## src/rtl/fetch_pkg.sv

```systemverilog
// Shared fetch-stage types: FSM states, NOP encoding, default reset pc,
// plus the branch funct3 encodings used by the branch unit.
package fetch_pkg;

    typedef enum logic [2:0] {
        F3_BEQ  = 3'b000,
        F3_BNE  = 3'b001,
        F3_BLT  = 3'b100,
        F3_BGE  = 3'b101,
        F3_BLTU = 3'b110,
        F3_BGEU = 3'b111
    } f3_br_t;

    typedef enum logic [1:0] {FETCH, WAIT, DROP, FAULT} fetch_state_t;

    localparam logic [31:0] NOP_INSTR        = 32'h0000_0013;
    localparam logic [31:0] RESET_PC_DEFAULT = 32'h0000_0000;

endpackage

```

## src/rtl/fetch_buf.sv

```systemverilog
// Single-entry IF/ID buffer: flush beats refill, refill beats consume.
module fetch_buf
    import fetch_pkg::*;
#(
    parameter int XLEN = 32
) (
    input  logic            clk,
    input  logic            rst_n,
    input  logic            flush,
    input  logic            fill,
    input  logic [XLEN-1:0] fill_pc,
    input  logic [31:0]     fill_instr,
    input  logic            id_ready,
    output logic            valid,
    output logic [XLEN-1:0] pc,
    output logic [31:0]     instr
);

    always_ff @(posedge clk or negedge rst_n) begin
        if (!rst_n) begin
            valid <= 1'b0;
            pc    <= '0;
            instr <= NOP_INSTR;
        end else if (flush) begin
            valid <= 1'b0;
        end else if (fill) begin
            valid <= 1'b1;
            pc    <= fill_pc;
            instr <= fill_instr;
        end else if (valid && id_ready) begin
            valid <= 1'b0;
        end
    end

endmodule

```

## src/rtl/fetch_unit.sv

```systemverilog
// Instruction fetch: owns the pc, keeps one imem request in flight and
// feeds the IF/ID buffer; redirects flush the buffer and drop stale words.
module fetch_unit
    import fetch_pkg::*;
#(
    parameter int              XLEN     = 32,
    parameter logic [XLEN-1:0] RESET_PC = XLEN'(RESET_PC_DEFAULT)
) (
    input  logic            clk,
    input  logic            rst_n,
    output logic            imem_req_valid,
    input  logic            imem_req_ready,
    output logic [XLEN-1:0] imem_req_addr,
    input  logic            imem_resp_valid,
    output logic            imem_resp_ready,
    input  logic [31:0]     imem_resp_data,
    input  logic            redirect_valid,
    input  logic [XLEN-1:0] redirect_pc,
    output logic            if_valid,
    output logic [XLEN-1:0] if_pc,
    output logic [31:0]     if_instr,
    input  logic            id_ready,
    output logic            misalign_exc,
    output logic [XLEN-1:0] misalign_pc
);

    fetch_state_t    state;
    logic [XLEN-1:0] pc;
    logic            drop_to_fault;

    logic buf_free, req_hs, resp_hs, redir_ok, redir_bad, outstanding_after, fill;

    assign buf_free        = !if_valid || id_ready;
    assign imem_req_valid  = rst_n && (state == FETCH) && buf_free;
    assign imem_req_addr   = pc;
    assign imem_resp_ready = ((state == WAIT) && buf_free) || (state == DROP);

    assign req_hs    = imem_req_valid && imem_req_ready;
    assign resp_hs   = imem_resp_valid && imem_resp_ready;
    assign redir_ok  = redirect_valid && (redirect_pc[1:0] == 2'b00);
    assign redir_bad = redirect_valid && (redirect_pc[1:0] != 2'b00);

    // A request still owed a response after this edge must be drained in DROP.
    assign outstanding_after = ((state == FETCH) && req_hs) ||
                               (((state == WAIT) || (state == DROP)) && !resp_hs);

    assign fill = (state == WAIT) && resp_hs && !redirect_valid;

    always_ff @(posedge clk or negedge rst_n) begin
        if (!rst_n) begin
            state         <= FETCH;
            pc            <= RESET_PC;
            drop_to_fault <= 1'b0;
            misalign_exc  <= 1'b0;
            misalign_pc   <= '0;
        end else begin
            misalign_exc <= redir_bad;
            if (redir_bad) begin
                misalign_pc   <= redirect_pc;
                state         <= outstanding_after ? DROP : FAULT;
                drop_to_fault <= outstanding_after;
            end else if (redir_ok) begin
                pc            <= redirect_pc;
                state         <= outstanding_after ? DROP : FETCH;
                drop_to_fault <= 1'b0;
            end else begin
                case (state)
                    FETCH: if (req_hs) state <= WAIT;
                    WAIT: begin
                        if (resp_hs) begin
                            pc    <= pc + XLEN'(4);
                            state <= FETCH;
                        end
                    end
                    DROP: begin
                        if (imem_resp_valid) begin
                            state         <= drop_to_fault ? FAULT : FETCH;
                            drop_to_fault <= 1'b0;
                        end
                    end
                    default: state <= state;  // FAULT waits for an aligned redirect
                endcase
            end
        end
    end

    fetch_buf #(.XLEN(XLEN)) u_buf (
        .clk        (clk),
        .rst_n      (rst_n),
        .flush      (redirect_valid),
        .fill       (fill),
        .fill_pc    (pc),
        .fill_instr (imem_resp_data),
        .id_ready   (id_ready),
        .valid      (if_valid),
        .pc         (if_pc),
        .instr      (if_instr)
    );

endmodule
```

## config.mk

```make
export PLATFORM = asap7
export DESIGN_NAME = fetch_unit
export DESIGN_NICKNAME = d
export VERILOG_FILES = /design/src/rtl/fetch_pkg.sv /design/src/rtl/fetch_buf.sv /design/src/rtl/fetch_unit.sv
export SDC_FILE = /design/constraint.sdc
export NUM_CORES = 1
export LEC_CHECK = 0
export BUFFER_PORTS_ARGS = -buffer_cell BUFx3_ASAP7_75t_R
export CORE_ASPECT_RATIO = 0.7
export CORE_MARGIN = 2.5
export CORE_UTILIZATION = 38
export CORNER = TC
export DETAILED_ROUTE_END_ITERATION = 6
export SETUP_SLACK_MARGIN = 15.0
export SLEW_MARGIN = 0
export SYNTH_ARGS = -nofsm -noshare
export SYNTH_HDL_FRONTEND = slang
export SYNTH_SLANG_ARGS = --single-unit
```

## constraint.sdc

```tcl
# times in ps, capacitances in fF
create_clock -name clk -period 530 [get_ports clk]
set_input_delay 53 -clock clk [delete_from_list [all_inputs] [get_ports clk]]
set_output_delay 53 -clock clk [all_outputs]
set_load 3 [all_outputs]
```

==> results of run 1 <==
-- cells in the mapped netlist (3+ instances only) --
master,number
AND2x2,70
AND3x1,7
AO21x1,102
AO221x1,8
AO222x2,3
AO22x1,4
AO32x1,12
AOI21x1,3
BUFx2,35
BUFx3,4
DFFASRHQNx1,129
INVx1,143
NAND2x1,32
NOR2x1,16
OA21x2,33
OAI21x1,4
OAI22x1,3
OR2x2,10
OR3x1,12
OR4x1,20
OR5x1,5
-- cell families (layout without fill, tap and decap cells) --
| family | Yosys count | in the layout |
|---|---|---|
| buf+inv | 184 | 413 |
| compound gates | 178 | 178 |
| simple gates | 177 | 177 |
| other cells | 2 | 133 |
| flops | 129 | 129 |
-- state kept, by name (all words and copies together), names as in the netlist --
name and cells:
drop_to_fault 1, imem_req_addr 30, u_buf.pc 30, u_buf.valid 1, state 2, u_buf.instr 32
misalign_exc 1, misalign_pc 32
-- metrics by stage --
stage	cells	setup WS, ps	instance area [sq um]	hold slack [ps]	utilization (%)
final	1124	138	124	4.79	52.5
after global routing	1124	144	124	0.158	52.5
after CTS	1108	164	123	1.10	52.1
after detailed placement	1058	168	116	58.7	49.2
after global placement	1058	175	116	58.1	49.2
after floorplan	801	231	98.3	26.3	-
-- layout make-up --
type | instances | share of cell area (%)
Tap cell | 94 | 2.21
Clock inverter | 1 | 0.0589
Multi-Input combinational cell | 355 | 27.5
Tie cell | 133 | 4.70
Inverter | 143 | 5.05
Clock buffer | 31 | 4.38
Sequential cell | 129 | 39.5
Timing Repair Buffer | 238 | 16.6
-- worst max-delay path, cell delays in order (launching register included) --
cell	delay [ps]
DFFASRHQNx1	80
INVx1	38
AND4x1	83
BUFx10	52
OA21x2	40
OR2x2	18
AO21x1	19
-- how the worst max path moves through the flow --
stage,to,startpoint,cells past startpoint
final,imem_req_addr[18]$_DFFE_PN0P_,state[0]$_DFFE_PN0P_,6
after global routing,imem_req_addr[18]$_DFFE_PN0P_,state[0]$_DFFE_PN0P_,6
after CTS,imem_req_addr[18]$_DFFE_PN0P_,state[0]$_DFFE_PN0P_,6
after detailed placement,imem_req_addr[18]$_DFFE_PN0P_,state[0]$_DFFE_PN0P_,6
after global placement,imem_req_addr[18]$_DFFE_PN0P_,state[0]$_DFFE_PN0P_,6
after floorplan,imem_req_addr[29]$_DFFE_PN0P_,imem_req_addr[3]$_DFFE_PN0P_,6
-- power groups by stage --
| stage | clock, mW | sequential [mW] | combinational (mW) |
|---|---|---|---|
| floorplan | 0 | 0.457 | 0.351 |
| global placement | 0 | 0.469 | 0.553 |
| detailed placement | 0 | 0.470 | 0.553 |
| CTS | 0.321 | 0.465 | 0.557 |
| global route | 0.331 | 0.471 | 0.579 |
| finish | 0.317 | 0.465 | 0.549 |
-- layer usage --
layer / vias to the layer above / part of all wire (%) / global-route usage [%] / routed length (microns)
M1: 2719 / - / - / -
M2: 3929 / 38 / 15.5 / 978
M3: 468 / 42 / 12.0 / 1090
M4: 146 / 14 / 4.85 / 356
M5: 2 / 6.5 / 3.07 / 168
M6: 2 / 0 / 0 / 0
M7: - / 0 / 0 / 0
==> impl_metrics.ini, run 1 <==
[detailed_routing]
routed_via_density = 6.46
dr.pass1.iters = 4
remaining_drc_errors = 0
post_drt_wl_per_cell_microns = 2.30
dr.first_iter.drc_count = 217
antenna_left = 0
drt-total-wl_mm = 2.59
vias = 7266

[clocking]
postCtsHoldBufs = 18
path_clk_slew_ps = 14
cts_setup_buffers = 0
htree_levels = 4
numCtsBuffers = 17
cts_buffer_depth = 2
cts.repair.resized = 0
cts_num_sinks = 129
cts_root_buf = BUFx4
insertion_delay_ps = 83
cts_tree = built

[critical_path]
r2r_slack_ps = 138
cp-start-kind = flop
timing.rr.start = state[0]$_DFFE_PN0P_
path_max_fanout = 71
cp_data_arrival_time_ps = 455
r2r-end = imem_req_addr[18]$_DFFE_PN0P_
critPathKind = flop to flop
reg2regPathDepth = 6
required_ps = 593
endpoint_kind = flop

[finish]
diodes = 0
fillers = 1331
area_growth_pct = 33.9
drive_gt1_share_pct = 38.2
finalNetCount = 1087
final_cell_mix = 200 x BUFx3, 143 x INVx1, 129 x DFFASRHQNx1, 129 x TIEHIx1, 102 x AO21x1
multi_input_area_sq_um = 34.1
register_area_sq_um = 48.9
layout_commonest_cell = BUFx3

[synthesis]
yosys.area.top_type_share_pct = 52.9
ys.warnings.count = 1
synth_area_leaders = DFFASRHQNx1 53%, AO21x1 9.6%, INVx1 6.8%
synth.cell_area_sq_um = 92.5
synthCells = 670
synth-compound-area-share_pct = 19.5
yosys.area_share.simple_pct = 17.4
synth-seq-cells = 129
synth_adder_area_share_pct = 0
yosysTopAreaCell = DFFASRHQNx1
seq_area_frac_synth_pct = 52.9
synth-xor-area-share_pct = 0
synthFlopType = DFFASRHQNx1
synth_cell_types = 32
avgSynthCellArea_sq_um = 0.138
async_flop_share_pct = 100
synth_comb_area_leader = compound AO/OA/AOI/OAI gates

[timing]
clock.fmax_mhz = 2550
finalClockSkew_ps = 5.42
max_slew.worst_pin.slew_ps = 209
finalSetupViolCount = 0
finalHoldViolations = 0
post-route-period-util_pct = 74.0
finalSetupTns_ps = 0
relSlewSlack_pct = 34.6
rsz0062_at_grt = no
drv_slew = 0
period_needed_ps = 392

[floorplan]
die_h_microns = 18.1
die_area_sq_um = 427
rows = 47
initial_core_util_pct = 39.3
pin_count = 202
fp.coreArea_sq_um = 236
die_w_microns = 23.7

[pwr]
total_power_mw = 1.33
pwr-share-comb_pct = 41.2
switchingPower_mw = 0.464
intPower_mw = 0.867
p_clk_share_pct = 23.8
sw_frac_of_total_pct = 34.9
pwr-share-seq_pct = 34.9
leakagePower_nw = 90.7
ir_worst_vdd_mv = 2.86
cellPowerDensity_nw_per_um2 = 10700

[run]
maxCapViolCount = 0

[run_status]
outcome = completed

[global_route]
grt_pass1_vias = 6281
grt_max_degree = 89
grt.total_usage_pct = 7.13
grt-ovfl-total = 0
grt_pass1_wl_mm = 3.76

[worst_hold_path]
hp-class = input port to flop
hold_end = u_buf.instr[22]$_DFFE_PN0P_
worstHoldStart = imem_resp_data[22]
holdPathStages = 3

[placed_design]
numPortBuffers = 197
gp_congestion = 0.541
dp_hpwl_mm = 1.95
Note: power is estimated with default switching activity, not from simulation.
==> inputs of run 2 (changes only) <==
Clock period 530 ps to 370 ps, I/O delays scaled along.
==> run 2 against run 1 <==
  * Final area increased by 3.5%
  * Clock skew increased by 0.49 ps
  * Hold slack got worse by 0.18 ps
  * Largest power group unchanged
==> impl_metrics.ini, run 2 (synthesis gave the netlist of run 1 again) <==
[timing]
finalSetupViolCount = 0
finalClockSkew_ps = 5.92
rsz0062_at_grt = no
hold_ws_ps = 4.60
clock.fmax_mhz = 2970
finalSetupTns_ps = 0
drv_slew = 0
max_slew.worst_pin.slew_ps = 132
worst_slack_ps = 33.0
period_needed_ps = 337
relSlewSlack_pct = 58.6
finalHoldViolations = 0
post-route-period-util_pct = 91.1

[clocking]
cts_num_sinks = 129
cts_tree = built
cts_root_buf = BUFx4
path_clk_slew_ps = 15
htree_levels = 4
numCtsBuffers = 17
cts_buffer_depth = 2
cts_setup_buffers = 0
insertion_delay_ps = 85

[critical_path]
cp_data_arrival_time_ps = 401
worst-path-stages = 6
critPathKind = flop to flop
endpoint_kind = flop
timing.rr.start = state[0]$_DFFE_PN0P_
crit_path_top_delay_cell = DFFASRHQNx1
critical-path-top-delay-family = flip-flops
startpoint = state[0]$_DFFE_PN0P_
reg2regPathDepth = 6
cp_slowest_stage_delay_ps = 81
required_ps = 434
crit_chain = INVx1 -> AND4x1 -> BUFx6f -> OA21x2 -> OR2x2 -> AO21x1
cp-start-kind = flop
path_max_fanout = 53
crit_buf_inv = 2

[finish]
area_growth_pct = 38.6
finalNetCount = 1153
layout_commonest_cell = BUFx3
largestRegisters = misalign_pc (32), u_buf.instr (32)
drive_gt1_share_pct = 41.9
fin_util_pct = 54.4
multi_input_area_sq_um = 34.1
final_cell_mix = 208 x BUFx3, 143 x INVx1, 129 x DFFASRHQNx1, 129 x TIEHIx1, 102 x AO21x1
final_area_sq_um = 128
fillers = 1328
diodes = 0
instances_no_fill = 1190
register_area_sq_um = 48.9

[pwr]
intPower_mw = 1.20
p_clk_share_pct = 22.1
pwr-share-comb_pct = 42.7
switchingPower_mw = 0.689
pwr-share-seq_pct = 35.2
total_power_mw = 1.88
cellPowerDensity_nw_per_um2 = 14700
leakagePower_nw = 94.8
sw_frac_of_total_pct = 36.6
ir_worst_vdd_mv = 3.85

[floorplan]
rows = 47
fp.coreArea_sq_um = 236
pin_count = 202
die_area_sq_um = 427
die_h_microns = 18.1
die_w_microns = 23.7
initial_core_util_pct = 39.3

[run_status]
outcome = completed

[detailed_routing]
post_drt_wl_per_cell_microns = 2.24
remaining_drc_errors = 0
antenna_left = 0
routed-wl-m4_microns = 340
m2Wirelength_mm = 1.02
dr.first_iter.drc_count = 184
drt-total-wl_mm = 2.67
wl_m3_mm = 1.17
vias = 7628
routed_via_density = 6.41
dr.pass1.iters = 4

[global_route]
grt-ovfl-total = 0
grt.total_usage_pct = 7.45
grt_pass1_vias = 6941
grt_max_degree = 57
grt_pass1_wl_mm = 3.98

[placed_design]
dp_hpwl_mm = 2.02
numPortBuffers = 197
post-place-ws_ps = 56.3
placed_area_sq_um = 117
gp_congestion = 0.534
placedCellCount = 1066

[run]
maxCapViolCount = 0

[worst_hold_path]
hp-class = input port to flop
worstHoldStart = redirect_valid
holdPathStages = 4
[run 2: cell count changes in the layout (fill, tap and decap cells not counted)]
cell	change
INVx6	+1
INVx5	+2
BUFx6f	+1
INVx3	+4
INVx4	+3
BUFx8	-4
BUFx10	-3
BUFx2	+54
BUFx3	+8
[run 2: repair_timing]
item | CTS | global route
hold buffers | 86 | 6
endpoints found under the hold margin | 114 | 6
gates resized for setup | 0 | 0
[run 2: area by class of cell]
type                            instances  area share, %
Inverter                              143           4.88
Clock buffer                           21           3.14
Clock inverter                         11          0.739
Timing Repair Buffer                  304           19.8
Sequential cell                       129           38.1
Tie cell                              133           4.54
Tap cell                               94           2.14
Multi-Input combinational cell        355           26.6
[run 2: final timing paths]
kind | end | slack [ps]
worst min register to register | u_buf.pc[4]$_DFFE_PN0P_ | 58
worst min-delay path | drop_to_fault$_DFFE_PN0P_ | 5
worst max register to register | imem_req_addr[18]$_DFFE_PN0P_ | 33
worst max-delay path | imem_req_addr[18]$_DFFE_PN0P_ | 33
min in group asynchronous | imem_req_addr[4]$_DFFE_PN0P_ | 6
max in group asynchronous | u_buf.instr[0]$_DFFE_PN1P_ | 277
[run 2: per-layer routing]
layer	global-route usage (%)	share of wire, %	vias up
M1	-	-	2851
M2	16.4	38	4155
M3	13.3	44	474
M4	4.50	13	146
M5	2.60	5.4	2
M6	0	0	0
M7	0	0	-
[run 2: power groups by stage]
| stage | sequential, mW | clock [mW] | combinational [mW] |
|---|---|---|---|
| global placement | 0.668 | 0 | 0.799 |
| global route | 0.673 | 0.435 | 0.849 |
| floorplan | 0.654 | 0 | 0.502 |
| detailed placement | 0.671 | 0 | 0.799 |
| CTS | 0.664 | 0.422 | 0.817 |
| finish | 0.664 | 0.416 | 0.804 |
[run 2: tightest hold or removal path: stages]
cell and delay, ps:
BUFx2 13, BUFx3 23, OR3x1 20, OAI21x1 7
